$ cat config.mk
export PLATFORM = ihp-sg13g2
export DESIGN_NAME = ram_loader
export DESIGN_NICKNAME = d
export VERILOG_FILES = /design/src/rtl/ram_loader_pkg.sv /design/src/rtl/ram_loader.sv
export SDC_FILE = /design/constraint.sdc
export NUM_CORES = 1
export LEC_CHECK = 0
export ABC_AREA = 1
export BUFFER_PORTS_ARGS = -buffer_cell sg13g2_buf_1
export CORE_MARGIN = 17
export CORE_UTILIZATION = 55
export DETAILED_ROUTE_END_ITERATION = 6
export PLACE_DENSITY_LB_ADDON = 0.05
export SYNTH_ARGS = -nofsm -noshare
export SYNTH_HDL_FRONTEND = slang
export SYNTH_SLANG_ARGS = --single-unit
$ cat constraint.sdc
create_clock -name clk -period 1.8 [get_ports clk]
set_clock_uncertainty 0.05 [all_clocks]
set_input_delay 0.18 -clock clk [delete_from_list [all_inputs] [get_ports clk]]
set_output_delay 0.18 -clock clk [all_outputs]
set_load 0.02 [all_outputs]
$ cat src/rtl/ram_loader_pkg.sv
// Shared definitions for the program-RAM loader: FSM state encoding, error codes
// and the length-byte decode used by the loader and the host-side test driver.
package ram_loader_pkg;

   typedef enum logic [2:0] {
      ST_IDLE,
      ST_LEN,
      ST_DATA,
      ST_SUM,
      ST_VERIFY,
      ST_DONE,
      ST_ERROR
   } state_t;

   localparam logic [1:0] ERR_NONE     = 2'd0;
   localparam logic [1:0] ERR_SUM      = 2'd1;
   localparam logic [1:0] ERR_READBACK = 2'd2;
   localparam logic [1:0] ERR_ABORT    = 2'd3;

   localparam int IDX_W = 9;

   // A length byte of zero means a full 256-word image.
   function automatic logic [IDX_W-1:0] len_to_count(input logic [7:0] len);
      return (len == 8'd0) ? 9'd256 : {1'b0, len};
   endfunction

endpackage

$ cat src/rtl/ram_loader.sv
// Host-side program-RAM writer: receives length/payload/checksum, writes the payload,
// then re-reads the region and sums it to verify the image before releasing the CPU.
//
// state     | meaning
// ST_IDLE   | after reset or abort; waits for start
// ST_LEN    | takes the length byte
// ST_DATA   | takes payload bytes, one RAM write per accepted byte
// ST_SUM    | takes the checksum byte and compares it to the running sum
// ST_VERIFY | reads back N words, summing r_data
// ST_DONE   | image verified, CPU released
// ST_ERROR  | checksum or readback mismatch, CPU stays held
module ram_loader
   import ram_loader_pkg::*;
#(
   parameter int                ADDR_W    = 8,
   parameter int                DATA_W    = 8,
   parameter logic [ADDR_W-1:0] BASE_ADDR = '0
) (
   input  logic              clk,
   input  logic              reset,
   input  logic              start,
   input  logic              abort,
   input  logic              rx_valid,
   input  logic [DATA_W-1:0] rx_data,
   output logic              rx_ready,
   output logic              write_req,
   output logic [ADDR_W-1:0] w_addr,
   output logic [DATA_W-1:0] w_data,
   output logic [ADDR_W-1:0] r_addr,
   input  logic [DATA_W-1:0] r_data,
   output logic              cpu_hold,
   output logic              busy,
   output logic              done,
   output logic [1:0]        err_code
);

   state_t            state_q, state_d;
   logic [IDX_W-1:0]  cnt_q, cnt_d;
   logic [IDX_W-1:0]  idx_q, idx_d;
   logic [DATA_W-1:0] sum_q, sum_d;
   logic [DATA_W-1:0] rb_q, rb_d;
   logic              rx_ready_q, rx_ready_d;
   logic              write_req_q, write_req_d;
   logic [ADDR_W-1:0] w_addr_q, w_addr_d;
   logic [DATA_W-1:0] w_data_q, w_data_d;
   logic [ADDR_W-1:0] r_addr_q, r_addr_d;
   logic              cpu_hold_q, cpu_hold_d;
   logic              busy_q, busy_d;
   logic              done_q, done_d;
   logic [1:0]        err_q, err_d;

   logic              accept;
   logic              active;
   logic              last;
   logic [IDX_W-1:0]  idx_inc;
   logic [DATA_W-1:0] rb_next;

   assign accept  = rx_valid & rx_ready_q;
   assign active  = (state_q == ST_LEN) || (state_q == ST_DATA) ||
                    (state_q == ST_SUM) || (state_q == ST_VERIFY);
   assign idx_inc = idx_q + 9'd1;
   assign last    = (idx_q == cnt_q - 9'd1);
   assign rb_next = rb_q + r_data;

   always_comb begin
      state_d     = state_q;
      cnt_d       = cnt_q;
      idx_d       = idx_q;
      sum_d       = sum_q;
      rb_d        = rb_q;
      rx_ready_d  = rx_ready_q;
      write_req_d = 1'b0;
      w_addr_d    = w_addr_q;
      w_data_d    = w_data_q;
      r_addr_d    = r_addr_q;
      cpu_hold_d  = cpu_hold_q;
      busy_d      = busy_q;
      done_d      = done_q;
      err_d       = err_q;

      // abort outranks both start and any byte transfer in the same cycle
      if (active && abort) begin
         state_d    = ST_IDLE;
         err_d      = ERR_ABORT;
         rx_ready_d = 1'b0;
         cpu_hold_d = 1'b0;
         busy_d     = 1'b0;
      end else begin
         case (state_q)
            ST_IDLE, ST_DONE, ST_ERROR: begin
               if (start) begin
                  state_d    = ST_LEN;
                  done_d     = 1'b0;
                  err_d      = ERR_NONE;
                  cpu_hold_d = 1'b1;
                  rx_ready_d = 1'b1;
                  busy_d     = 1'b1;
               end
            end
            ST_LEN: begin
               if (accept) begin
                  cnt_d   = len_to_count(rx_data);
                  idx_d   = '0;
                  sum_d   = '0;
                  state_d = ST_DATA;
               end
            end
            ST_DATA: begin
               if (accept) begin
                  write_req_d = 1'b1;
                  w_addr_d    = BASE_ADDR + ADDR_W'(idx_q);
                  w_data_d    = rx_data;
                  sum_d       = sum_q + rx_data;
                  idx_d       = idx_inc;
                  if (last) state_d = ST_SUM;
               end
            end
            ST_SUM: begin
               if (accept) begin
                  rx_ready_d = 1'b0;
                  if (rx_data != sum_q) begin
                     state_d = ST_ERROR;
                     err_d   = ERR_SUM;
                     busy_d  = 1'b0;
                  end else begin
                     idx_d    = '0;
                     rb_d     = '0;
                     r_addr_d = BASE_ADDR;
                     state_d  = ST_VERIFY;
                  end
               end
            end
            ST_VERIFY: begin
               // r_addr_q already points at BASE_ADDR+idx_q for this cycle's read
               rb_d     = rb_next;
               idx_d    = idx_inc;
               r_addr_d = BASE_ADDR + ADDR_W'(idx_inc);
               if (last) begin
                  busy_d = 1'b0;
                  if (rb_next == sum_q) begin
                     state_d    = ST_DONE;
                     done_d     = 1'b1;
                     cpu_hold_d = 1'b0;
                  end else begin
                     state_d = ST_ERROR;
                     err_d   = ERR_READBACK;
                  end
               end
            end
            default: ;
         endcase
      end
   end

   always_ff @(posedge clk or posedge reset) begin
      if (reset) begin
         state_q     <= ST_IDLE;
         cnt_q       <= '0;
         idx_q       <= '0;
         sum_q       <= '0;
         rb_q        <= '0;
         rx_ready_q  <= 1'b0;
         write_req_q <= 1'b0;
         w_addr_q    <= '0;
         w_data_q    <= '0;
         r_addr_q    <= '0;
         cpu_hold_q  <= 1'b0;
         busy_q      <= 1'b0;
         done_q      <= 1'b0;
         err_q       <= ERR_NONE;
      end else begin
         state_q     <= state_d;
         cnt_q       <= cnt_d;
         idx_q       <= idx_d;
         sum_q       <= sum_d;
         rb_q        <= rb_d;
         rx_ready_q  <= rx_ready_d;
         write_req_q <= write_req_d;
         w_addr_q    <= w_addr_d;
         w_data_q    <= w_data_d;
         r_addr_q    <= r_addr_d;
         cpu_hold_q  <= cpu_hold_d;
         busy_q      <= busy_d;
         done_q      <= done_d;
         err_q       <= err_d;
      end
   end

   assign rx_ready  = rx_ready_q;
   assign write_req = write_req_q;
   assign w_addr    = w_addr_q;
   assign w_data    = w_data_q;
   assign r_addr    = r_addr_q;
   assign cpu_hold  = cpu_hold_q;
   assign busy      = busy_q;
   assign done      = done_q;
   assign err_code  = err_q;

endmodule

# [Word level (Yosys, flattened, before mapping)]
# Index checks and enable logic that the tools add are counted.
[totals] mem_bits_rw=0 n_memories=0 out_inout_bits=31 latchBits=0 reg_bits=68 elab_cells=121 rom_bits=0
[op_classes] magnitude_cmp=0 n_bitwise=2 eq_ne=25 div=0 n_shift=0 mul=0 n_reduce_logical=26 n_addsub=4 n_mux=50
[op_table] op="8-bit one-hot mux with 2 select lines" n=3
[op_table] op="9-bit two-way mux" n=5
[op_table] op="9-bit one-hot mux with 4 select lines" n=1
[op_table] op="8-bit two-way mux" n=4
[op_table] op="3-bit two-way mux" n=7
[op_table] op="8-bit adder" n=2
[op_table] op="1-bit two-way mux" n=16
[op_table] op="2-bit two-way mux" n=8
[op_table] op="3-bit by 2-bit != test with 1-bit output, second input constant" n=5
[op_table] op="3-bit one-hot mux with 5 select lines" n=1
[op_table] op="2-bit != test, second input constant" n=6
[op_table] op="4-bit AND reduction" n=3
[op_table] op="6-bit AND reduction" n=2
[op_table] op="5-bit AND reduction" n=2
[op_table] op="9-bit by 1-bit adder with 9-bit output, second input constant" n=1
[op_table] op="3-bit == test, second input constant" n=3
[op_table] op="9-bit == test" n=1
[op_table] op="3-bit AND reduction" n=3
[op_table] op="9-bit by 1-bit subtractor with 9-bit output, second input constant" n=1
[op_table] op="8-bit == test" n=1
[op_table] op="8-bit zero test" n=1
[op_table] op="8-bit != test" n=1
[op_table] op="4-bit nonzero test" n=2
[op_table] op="7-bit AND reduction" n=1
[op_table] op="17 further kinds" n=27

# [Depth between registers and ports, before layout]
# Gate-level depths: netlist of the first run.
[depth] word_depth=7 mapped_depth=19

# [Worst setup path before layout of the first run]
# OpenSTA, ideal clock, no wires.
[synth_path] path_type="reg-to-reg" start="register cnt_q[0]" end="register state_q[1]" n_path_buf=0 t_required_ps=1633 slack_ps=209 arrival_ps=1425 stages_incl_launch_ff=18 cell_sequence="dfrbpq_1 > nor2_2 > nand2b_2 > nor2_2 > nand2b_2 > or2_2 > nor2_2 > nand2_1 > xnor2_1 > nor2_2 > nand4_1 > nand2_2 > nand2_2 > a21oi_2 > nand2_2 > nor2_2 > nand2_1 > nand2_1"
[synth_via] elab_chain_cells=4
[synth_rtl] element="start: declaration" line="ram_loader.sv:38" rtl="logic [IDX_W-1:0] cnt_q, cnt_d;"
[synth_rtl] element="start signal: assignment" line="ram_loader.sv:173" rtl="cnt_q <= cnt_d;"
[synth_rtl] element="9-bit by 1-bit subtractor with 9-bit output *" line="ram_loader.sv:62" rtl="assign last = (idx_q == cnt_q - 9'd1);"
[synth_rtl] element="9-bit == test *" line="ram_loader.sv:62"
[synth_rtl] element="3-bit by 2-bit != test with 1-bit output (no line)"
[synth_rtl] element="7-bit AND reduction (no line) *"
[synth_rtl] element="end signal: assignment" line="ram_loader.sv:172" rtl="state_q <= state_d;"
[synth_rtl] element="end: declaration" line="ram_loader.sv:37" rtl="state_t state_q, state_d;"
# Mark *: on every way between the ends. The rest lies on a longest branch, timed or not.
# A chain may end at the register's enable or synchronous reset.

# [Worst setup path after layout of the first run]
[layout_path] start="register cnt_q[0]" end="register state_q[0]"
# The elaborated chain is that of the path after synthesis.

==> out/qor.yml, run 1 <==
timing:
  drv_fanout: 1
  hold_viol: 0
  fmax_mhz: 579
  slew_headroom_pct: 87.1
  setup_viol: 0
  worst_pin_slew_ns: 0.323
  final.period_utilization_pct: 95.9
  rsz0062_at_grt: "true"
  period_needed_ns: 1.73
  worst_slack_ns: 0.0733
  finalMaxSlewViolations: 0
  whs_ns: 0.0500
yosys:
  yosysMostFrequentCell: "nand2_1"
  synth_common_cells: "nand2_1 (82), dfrbpq_1 (68), inv_1 (59), o21ai_1 (48), nor2_1 (44)"
  synth_fp_nets: 490
  syn_area_um2: 6890
  synth.distinct_cells: 29
  synth_top_area_share_pct: 48.4
  postSynth.topFlopCell: "dfrbpq_1"
  seq_area_frac_synth_pct: 48.4
  yosysWarnings: 1
  synth_area_leaders: "dfrbpq_1 (48%), nand2_1 (8.6%), xnor2_1 (6.7%), o21ai_1 (6.3%), inv_1 (4.7%)"
  synth_top_cell_by_area: "dfrbpq_1"
  syn-mean-instance-area_um2: 14.7
  ys_ff_latch: 68
  synthCells: 469
route:
  viasPerCell: 5.65
  drt_iter0_markers: 125
  drt_wl_total_mm: 12.5
  drt-pass1-iter-count: 4
  routedWlPerCell_um: 21.6
  route.detailed.drc: 0
  antenna_left: 0
  vias: 3277
critical_path:
  r2r_start: "cnt_q[0]"
  required_ns: 1.96
  critPathTopFamily: "simple AND/OR/NAND/NOR gates"
  reg2reg_to: "state_q[0]"
  cp_max_fo: 5
  rrSetupSlack_ns: 0.07
  cp-start-kind: "flop"
  arrival_ns: 1.89
  reg2reg_depth: 17
  cpPeakStageDelay_ns: 0.19
  worstPathCellList: "nor2_2 > nand2b_2 > nor2_2 > nand2b_2 > or2_2 > nor2_2 > nand2_2 > xnor2_1 > nor2_2 > nand4_1 > nand2_2 > nand2_2 > a21oi_2 > nand2_2 > buf_1 > nand2_1 > nand2_1"
  critPathKind: "flop to flop"
  cpMaxStageDelayCell: "dfrbpq_2"
  critPathCaptureType: "flop"
  crit_buf_inv: 1
cells_and_area:
  drive_above_1_share_pct: 10.9
  final_util_pct: 65.5
  fillers: 659
  area_growth_pct: 16.1
  nNetsFinal: 591
  final_cell_area_um2: 8000
  diodes: 0
run:
  maxCapViolations: 0
global_route:
  antenna_found_initial: 0
  grt_pass1_vias: 3417
  grt_start_max_net_pins: 17
  track_usage_pct: 8.51
  grt_overflow: 0
  grt_pass1_wl_mm: 20.7
placed_design:
  dp_hpwl_mm: 9.86
  io_buffer_count: 51
  gp_congestion: 0.494
  dp_worst_setup_slack_ns: 0.0337
  placed_cell_area_um2: 7440
clock_network:
  path_clk_slew_ns: 0.03
  numCtsBuffers: 17
  clockRootBuffer: "buf_4"
  cts.htree.levels: 4
  tritoncts: "done"
  cts_sinks: 68
  clock_latency_ns: 0.33
  cts.path.max_buffers: 2
outcome:
  violations: "fanout limit"
  outcome: "complete, but fails checks"
die:
  die_w_um: 146
  rows: 29
  io_pins: 52
  core_um2: 12200
  die_h_um: 146
  dieArea_um2: 21300
  initial_core_util_pct: 56.4
  taps: 0
power_and_ir_drop:
  pwr_density_cell_nw_per_um2: 822
  vdd_ir_drop_max_mv: 12.3
  fin_total_pwr_mw: 6.58
  power.leakage_nw: 301
hold_path:
  hold_class: "input pin to flop"
  min-delay-start: "rx_data[7]"
  holdPathStages: 3
  hold_end: "cnt_q[7]"
-- registers in the layout, summed over array words and instances, names as in the netlist, 2 cells and up --
signal and flops:
w_data 8, w_addr 8, err_code 2, r_addr 8
cnt_q 9, sum_q 8, idx_q 9, rb_q 8
state_q 3
-- stage by stage --
stage / instances / TNS [ns]
after floorplan: 469 / 0
after detailed placement: 543 / 0
after global routing: 580 / -0.224
after CTS: 572 / 0
final: 580 / 0
after global placement: 543 / 0
-- layout make-up --
type | instances | area [um^2] | share of cell area, %
Timing Repair Buffer | 94 | 726 | 9.07
Clock buffer | 17 | 392 | 4.90
Inverter | 63 | 356 | 4.45
Sequential cell | 68 | 3330 | 41.7
Clock inverter | 12 | 65.3 | 0.817
Multi-Input combinational cell | 326 | 3130 | 39.1
-- how the worst max path moves through the flow --
stage	start	to	slack, ns	depth (start not counted)
after global placement	r_data[0]	err_code[0]	0.08	18
after CTS	state_q[1]	w_addr[7]	0.04	15
after floorplan	reset	busy	0.17	1
after global routing	cnt_q[0]	err_code[1]	-0.05	14
final	cnt_q[0]	state_q[0]	0.07	17
after detailed placement	r_data[0]	err_code[0]	0.03	18
-- where the power goes --
group | switching (mW) | internal (mW) | total (mW)
clock | 0.437 | 0.689 | 1.13
sequential | 0.286 | 2.92 | 3.21
combinational | 1.36 | 0.884 | 2.24
-- layout by cell type, fill, tap and decap left out, types with 18 or more instances in the layout --
cell / n
buf_1: 86
nand2_1: 78
inv_1: 70
dfrbpq_1: 66
o21ai_1: 48
nor2_1: 40
xnor2_1: 32
nand3_1: 29
a21oi_1: 26
buf_8: 18
-- tightest hold or removal path: cells and delay by family --
| family | cells | cell delay (ns) |
|---|---|---|
| and+or+nand+nor | 1 | 0.07 |
| AOI/OAI and AO/OA | 1 | 0.04 |
| buffers and inverters | 1 | 0.11 |
-- per-layer routing --
layer | routed length (um) | up-vias | global-route usage (%)
Metal5 | 0 | - | 0
Metal4 | 221 | 0 | 0
Metal3 | 5740 | 56 | 13.6
Metal2 | 6570 | 1455 | 21.3
Metal1 | - | 1766 | -
-- cells by family after synthesis --
kind of cell              after synthesis  share of synthesized area, %
AOI/OAI and AO/OA                      80                          10.8
xor gates and xnor gates               47                          9.90
buffers and inverters                  75                          6.77
DFF                                    68                          48.4
muxes                                   2                         0.527
and+or+nand+nor                       197                          23.7
-- repair_timing --
| item | 4_1_cts | 5_1_grt |
|---|---|---|
| resized for setup | 0 | 13 |
| setup endpoints to repair | 0 | 20 |
| hold buffers | 0 | 0 |
| setup buffers | 0 | 8 |
Note: power is estimated with default switching activity, not from simulation.
==> inputs of run 2 (changes only) <==
--- a/config.mk
+++ b/config.mk
@@ -5,7 +5,6 @@
 export SDC_FILE = /design/constraint.sdc
 export NUM_CORES = 1
 export LEC_CHECK = 0
-export ABC_AREA = 1
 export BUFFER_PORTS_ARGS = -buffer_cell sg13g2_buf_1
 export CORE_MARGIN = 17
 export CORE_UTILIZATION = 55
==> run 2 against run 1 <==
The run still ends with fanout limit unresolved. First-iteration DRC count is 86% higher. Register-to-register slack worse by 0.03 ns. Cell count is 9.0% higher. Sequential power is 5% higher. Worst setup slack worse by 0.032 ns. Die area is 12% higher. Global-route usage is 0.29 points higher. Flip-flop and latch count stayed put. Critical path type unchanged. Largest cell class is now multi-input combinational cells.
==> out/qor.yml, run 2 <==
route:
  drt-metal2-wl_mm: 8.37
  vias: 3942
  wl_metal3_mm: 5.87
  route.metal4.wl_um: 589
  drt-pass1-iter-count: 4
  viasPerCell: 6.24
  drt_wl_total_mm: 14.8
  route.detailed.drc: 0
  antenna_left: 0
  drt_iter0_markers: 232
  routedWlPerCell_um: 23.5
power_and_ir_drop:
  pwr_density_cell_nw_per_um2: 783
  power.leakage_nw: 360
  vdd_ir_drop_max_mv: 10.6
  fin_total_pwr_mw: 7.02
yosys:
  synth.distinct_cells: 33
  synth_area_leaders: "dfrbpq_1 (42%), o21ai_1 (6.9%), xnor2_1 (6.4%), mux2_1 (5.0%), nand2_1 (3.7%)"
  synth_common_cells: "dfrbpq_1 (68), o21ai_1 (60), nand2_1 (41), nor2_1 (40), xnor2_1 (35)"
  synthCells: 520
  seq_area_frac_synth_pct: 41.9
  synth_top_cell_by_area: "dfrbpq_1"
  ys_ff_latch: 68
  synth_top_area_share_pct: 41.9
  synth_fp_nets: 541
  yosysMostFrequentCell: "dfrbpq_1"
  postSynth.topFlopCell: "dfrbpq_1"
  yosysWarnings: 1
  syn-mean-instance-area_um2: 15.3
  syn_area_um2: 7940
critical_path:
  cp_max_fo: 5
  arrival_ns: 1.91
  cp-start-kind: "flop"
  critPathCaptureType: "flop"
  required_ns: 1.95
  rrSetupSlack_ns: 0.04
  critPathKind: "flop to flop"
die:
  core_um2: 14000
  die_h_um: 154
  die_w_um: 154
  io_pins: 52
  initial_core_util_pct: 56.7
  taps: 0
  dieArea_um2: 23800
  rows: 31
timing:
  fmax_mhz: 568
  period_needed_ns: 1.76
  hold_viol: 0
  setup_viol: 0
  rsz0062_at_grt: "true"
  drv_fanout: 1
  finalMaxSlewViolations: 0
  worst_slack_ns: 0.0409
  final.period_utilization_pct: 97.7
  slew_headroom_pct: 82.3
  worst_pin_slew_ns: 0.443
clock_network:
  cts.path.max_buffers: 2
  clockRootBuffer: "buf_4"
  numCtsBuffers: 17
  hold_buffers: 0
  clock_latency_ns: 0.33
  path_clk_slew_ns: 0.03
  tritoncts: "done"
  cts_sinks: 68
  cts.htree.levels: 4
placed_design:
  dp_worst_setup_slack_ns: -0.0893
  gp_congestion: 0.463
  io_buffer_count: 51
  dp_hpwl_mm: 11.6
global_route:
  track_usage_pct: 8.79
  antenna_found_initial: 0
  grt_pass1_wl_mm: 24.3
  grt_start_max_net_pins: 17
  grt_pass1_vias: 3875
  grt_overflow: 0
cells_and_area:
  final_util_pct: 63.9
  reg_top3: "cnt_q: 9 flops, idx_q: 9 flops"
  diodes: 0
  area_growth_pct: 12.7
  multiInputGateArea_um2: 4080
  drive_above_1_share_pct: 5.54
  ff_latch_area_um2: 3340
  final_common_cell: "buf_1"
  nNetsFinal: 643
  fillers: 756
  layout_common_cells: "buf_1 (119), dfrbpq_1 (65), o21ai_1 (60)"
outcome:
  outcome: "complete, but fails checks"
  violations: "fanout limit"
run:
  maxCapViolations: 0
hold_path:
  hold_class: "input pin to flop"
## run 2: cell types whose count changed in the layout (fill, tap and decap cells not counted), moves of 10 or more
cell	previous run	this run
a21o_1	3	22
a221oi_1	0	11
and2_1	0	10
buf_1	86	119
inv_1	70	33
mux2_1	2	22
nand2_1	78	41
nand2_2	15	0
nand3_1	29	13
nor3_1	6	20
o21ai_1	48	60
## run 2: layer usage
| layer | up-vias | GRT usage [%] | share of wire, % |
|---|---|---|---|
| Metal1 | 2056 | - | - |
| Metal2 | 1778 | 24.2 | 56 |
| Metal3 | 108 | 12.4 | 40 |
| Metal4 | 0 | 0 | 4.0 |
| Metal5 | - | 0 | 0 |
## run 2: final timing paths
check / start / endpoint / cells after the start
worst min-delay path: r_data[0] / rb_q[0] / 3
worst max register to register: rb_q[0] / err_code[0] / 11
max in group asynchronous: reset / cnt_q[1] / 4
worst max-delay path: rb_q[0] / err_code[0] / 11
min in group asynchronous: reset / w_data[4] / 2
worst min register to register: w_addr[5] / w_addr[5] / 2
## run 2: final cells by class
class / count / area share (%)
multi-input cells: 385 / 45.5
clock inverters: 12 / 0.729
clock buffers: 17 / 4.38
flip-flops and latches: 68 / 37.3
repair buffers: 128 / 10.7
inverters: 22 / 1.36
## run 2: kinds of logic (layout without fill, tap and decap cells)
group,count (synthesis),count (layout),synth area share (%)
AO/OA/AOI/OAI,128,128,16.7
XOR/XNOR,49,49,8.95
buffers and inverters,67,179,6.88
flip-flops,68,68,41.9
multiplexers,22,22,5.03
AND/OR/NAND/NOR,186,186,20.5
## run 2: timing repair
action / in CTS / in global routing
endpoints found under the setup margin: 2 / 9
resized for setup: 1 / 5
pin swaps: 4 / 16
setup buffers: 0 / 2
endpoints found under the hold margin: 0 / 0
## run 2: per-stage QoR
| step | setup TNS [ns] | area, um^2 | std cells | hold WS [ns] |
|---|---|---|---|---|
| 6_report | 0 | 8960 | 632 | 0.0223 |
| 5_1_grt | -0.255 | 8960 | 632 | 0.0181 |
| 4_1_cts | 0 | 8930 | 630 | 0.00845 |
| 3_5_place_dp | -0.275 | 8460 | 601 | 0.227 |
| 3_3_place_gp | -0.0542 | 8460 | 601 | 0.221 |
| 2_1_floorplan | 0 | 7940 | 520 | 0.231 |
## run 2: worst max-delay path, cell delays in order, from the launching register on
cell and delay (ns):
dfrbpq_2 0.20, nand3_1 0.11, a221oi_1 0.19, o21ai_1 0.16
buf_1 0.10, xor2_1 0.10, xnor2_1 0.11, nand4_1 0.11
or4_1 0.20, buf_4 0.10, and4_1 0.09, nor3_1 0.09
## run 2: power by group
group	internal (mW)	switching (mW)	total (mW)
logic	1.12	1.38	2.50
registers	3.00	0.380	3.38
clock network	0.688	0.440	1.13
==> inputs of run 3 (changes only) <==
--- a/config.mk
+++ b/config.mk
@@ -5,7 +5,7 @@
 export SDC_FILE = /design/constraint.sdc
 export NUM_CORES = 1
 export LEC_CHECK = 0
-export BUFFER_PORTS_ARGS = -buffer_cell sg13g2_buf_1
+export BUFFER_PORTS_ARGS = -buffer_cell sg13g2_buf_2
 export CORE_MARGIN = 17
 export CORE_UTILIZATION = 55
 export DETAILED_ROUTE_END_ITERATION = 6
==> run 3 against run 2 <==
The flow finishes with violations (fanout limit, setup timing). Cell count stayed put. Register-to-register slack worse by 0.05 ns. First-iteration DRC count is 23% higher. Worst setup slack worse by 0.053 ns. Critical path type unchanged. Via count is 0.10% higher. Clock power hardly changed. Utilization is 0.78 points higher. Largest cell class unchanged. Critical path depth stayed put. Global-route usage is 0.27 points higher. Combinational power is 5% higher. Die area stayed put.
==> out/qor.yml, run 3 (synthesis gave the netlist of run 2 again) <==
power_and_ir_drop:
  pwr_density_cell_nw_per_um2: 785
  fin_total_pwr_mw: 7.11
  seq_power_share_pct: 47.1
  switching_share_pct: 31.4
  p_int_mw: 4.88
  power_frac_clock_pct: 16.0
  vdd_ir_drop_max_mv: 7.79
  net-switching-power_mw: 2.23
  comb_power_share_pct: 36.9
  power.leakage_nw: 358
clock_network:
  numCtsBuffers: 17
  clockRootBuffer: "buf_4"
  cts.htree.levels: 4
  cts.path.max_buffers: 2
  clock_latency_ns: 0.34
  path_clk_slew_ns: 0.03
  cts_sinks: 68
  tritoncts: "done"
cells_and_area:
  diodes: 0
  nNetsFinal: 643
  layout_common_cells: "buf_1 (69), dfrbpq_1 (65), o21ai_1 (60)"
  final_common_cell: "buf_1"
  area_growth_pct: 14.1
  finalNonFillerCells: 632
  reg_top3: "cnt_q: 9 flops, idx_q: 9 flops"
  drive_above_1_share_pct: 13.4
timing:
  setup_viol: 1
  fmax_mhz: 552
  period_needed_ns: 1.81
  worst_pin_slew_ns: 0.453
  slew_headroom_pct: 81.9
  drv_fanout: 1
  final.period_utilization_pct: 101
  hold_viol: 0
  finalMaxSlewViolations: 0
  tns_ns: -0.0120
  worst_slack_ns: -0.0120
  rsz0062_at_grt: "true"
critical_path:
  cp-start-kind: "flop"
  reg2reg_to: "err_code[0]"
  critPathCaptureType: "flop"
  worstPathCellList: "buf_1 > a21oi_2 > a221oi_1 > o21ai_1 > a221oi_1 > or4_1 > xnor2_1 > or4_1 > buf_4 > and4_1 > nor3_1"
  cp_max_fo: 4
  critPathKind: "flop to flop"
  reg2reg_depth: 11
  rrSetupSlack_ns: -0.01
  cpMaxStageDelayCell: "or4_1"
  cpPeakStageDelay_ns: 0.23
  arrival_ns: 1.97
  r2r_start: "rb_q[1]"
  required_ns: 1.96
die:
  dieArea_um2: 23800
  core_um2: 14000
  rows: 31
  initial_core_util_pct: 56.7
  die_w_um: 154
  taps: 0
  die_h_um: 154
  io_pins: 52
route:
  drt_wl_total_mm: 15.3
  vias: 3946
  route.detailed.drc: 0
  antenna_left: 0
  routedWlPerCell_um: 24.2
  drt-pass1-iter-count: 5
  viasPerCell: 6.24
  drt_iter0_markers: 286
hold_path:
  hold_end: "w_data[6]"
  min-delay-start: "rx_data[6]"
  holdPathStages: 2
  hold_class: "input pin to flop"
placed_design:
  io_buffer_count: 51
  dp_hpwl_mm: 11.7
  dp.cells: 598
  dp_worst_setup_slack_ns: -0.0568
  gp_congestion: 0.463
global_route:
  grt_overflow: 0
  antenna_found_initial: 0
  grt_pass1_vias: 3942
  grt_pass1_wl_mm: 24.8
  grt_start_max_net_pins: 17
  track_usage_pct: 9.06
run:
  maxCapViolations: 0
outcome:
  violations: "fanout limit, setup timing"
  outcome: "complete, but fails checks"
==> run 3: cell types whose count changed in the layout (fill, tap and decap cells not counted), sizes merged <==
cell	delta
buf	-1
dlygate4sd3	+1
==> run 3: layout make-up <==
class                   instances  area (um^2)
fillers                       732         4940
multi-input cells             385         4090
flip-flops and latches         68         3340
repair buffers                128         1060
clock buffers                  17          392
inverters                      22          122
clock inverters                12         65.3
==> run 3: layer usage <==
metal	GRT usage, %	wire length, um	up-vias
Metal5	0	7	-
Metal2	24.7	8520	1764
Metal4	0.0963	675	2
Metal1	-	-	2056
Metal3	12.9	6120	124
==> run 3: timing repair <==
| action | in CTS | in global routing |
|---|---|---|
| setup endpoints to repair | 4 | 13 |
| setup buffers | 2 | 3 |
| resized for setup | 3 | 3 |
| hold buffers | 1 | 0 |
| pin swaps | 5 | 13 |
| endpoints found under the hold margin | 1 | 0 |
==> run 3: worst max-delay path by stage <==
stage                   start     endpoint  slack (ns)  depth (start not counted)
floorplan             rb_q[0]   state_q[0]        0.05                         11
global placement    r_data[0]  err_code[0]    -0.00001                         11
detailed placement  r_data[0]         done       -0.06                         11
CTS                   rb_q[2]         done       0.003                         10
global route          rb_q[1]   state_q[0]       -0.14                          9
finish                rb_q[1]  err_code[0]       -0.01                         11
==> run 3: per-stage QoR <==
step	instance area [um^2]	hold slack [ns]	utilization, %
final	9060	0.0276	64.7
after global routing	9060	0.00830	64.7
after CTS	9020	0.0154	64.4
after detailed placement	8530	0.228	60.9
after global placement	8530	0.224	60.9
after floorplan	7940	0.231	-
==> run 3: power by group through the flow <==
stage / Clock [mW] / Sequential (mW) / Combinational [mW]
2_1_floorplan: 0 / 3.41 / 1.83
3_3_place_gp: 0 / 3.35 / 2.51
3_5_place_dp: 0 / 3.37 / 2.58
4_1_cts: 1.16 / 3.36 / 2.60
5_1_grt: 1.25 / 3.42 / 2.91
6_report: 1.14 / 3.35 / 2.62
==> run 3: worst max-delay path: cells and delay by family, from the launching register on <==
kind,cells,cell delay [ns]
and+or+nand+nor,4,0.62
DFF,1,0.19
xor gates and xnor gates,1,0.11
buffers and inverters,2,0.18
AOI/OAI and AO/OA,4,0.54
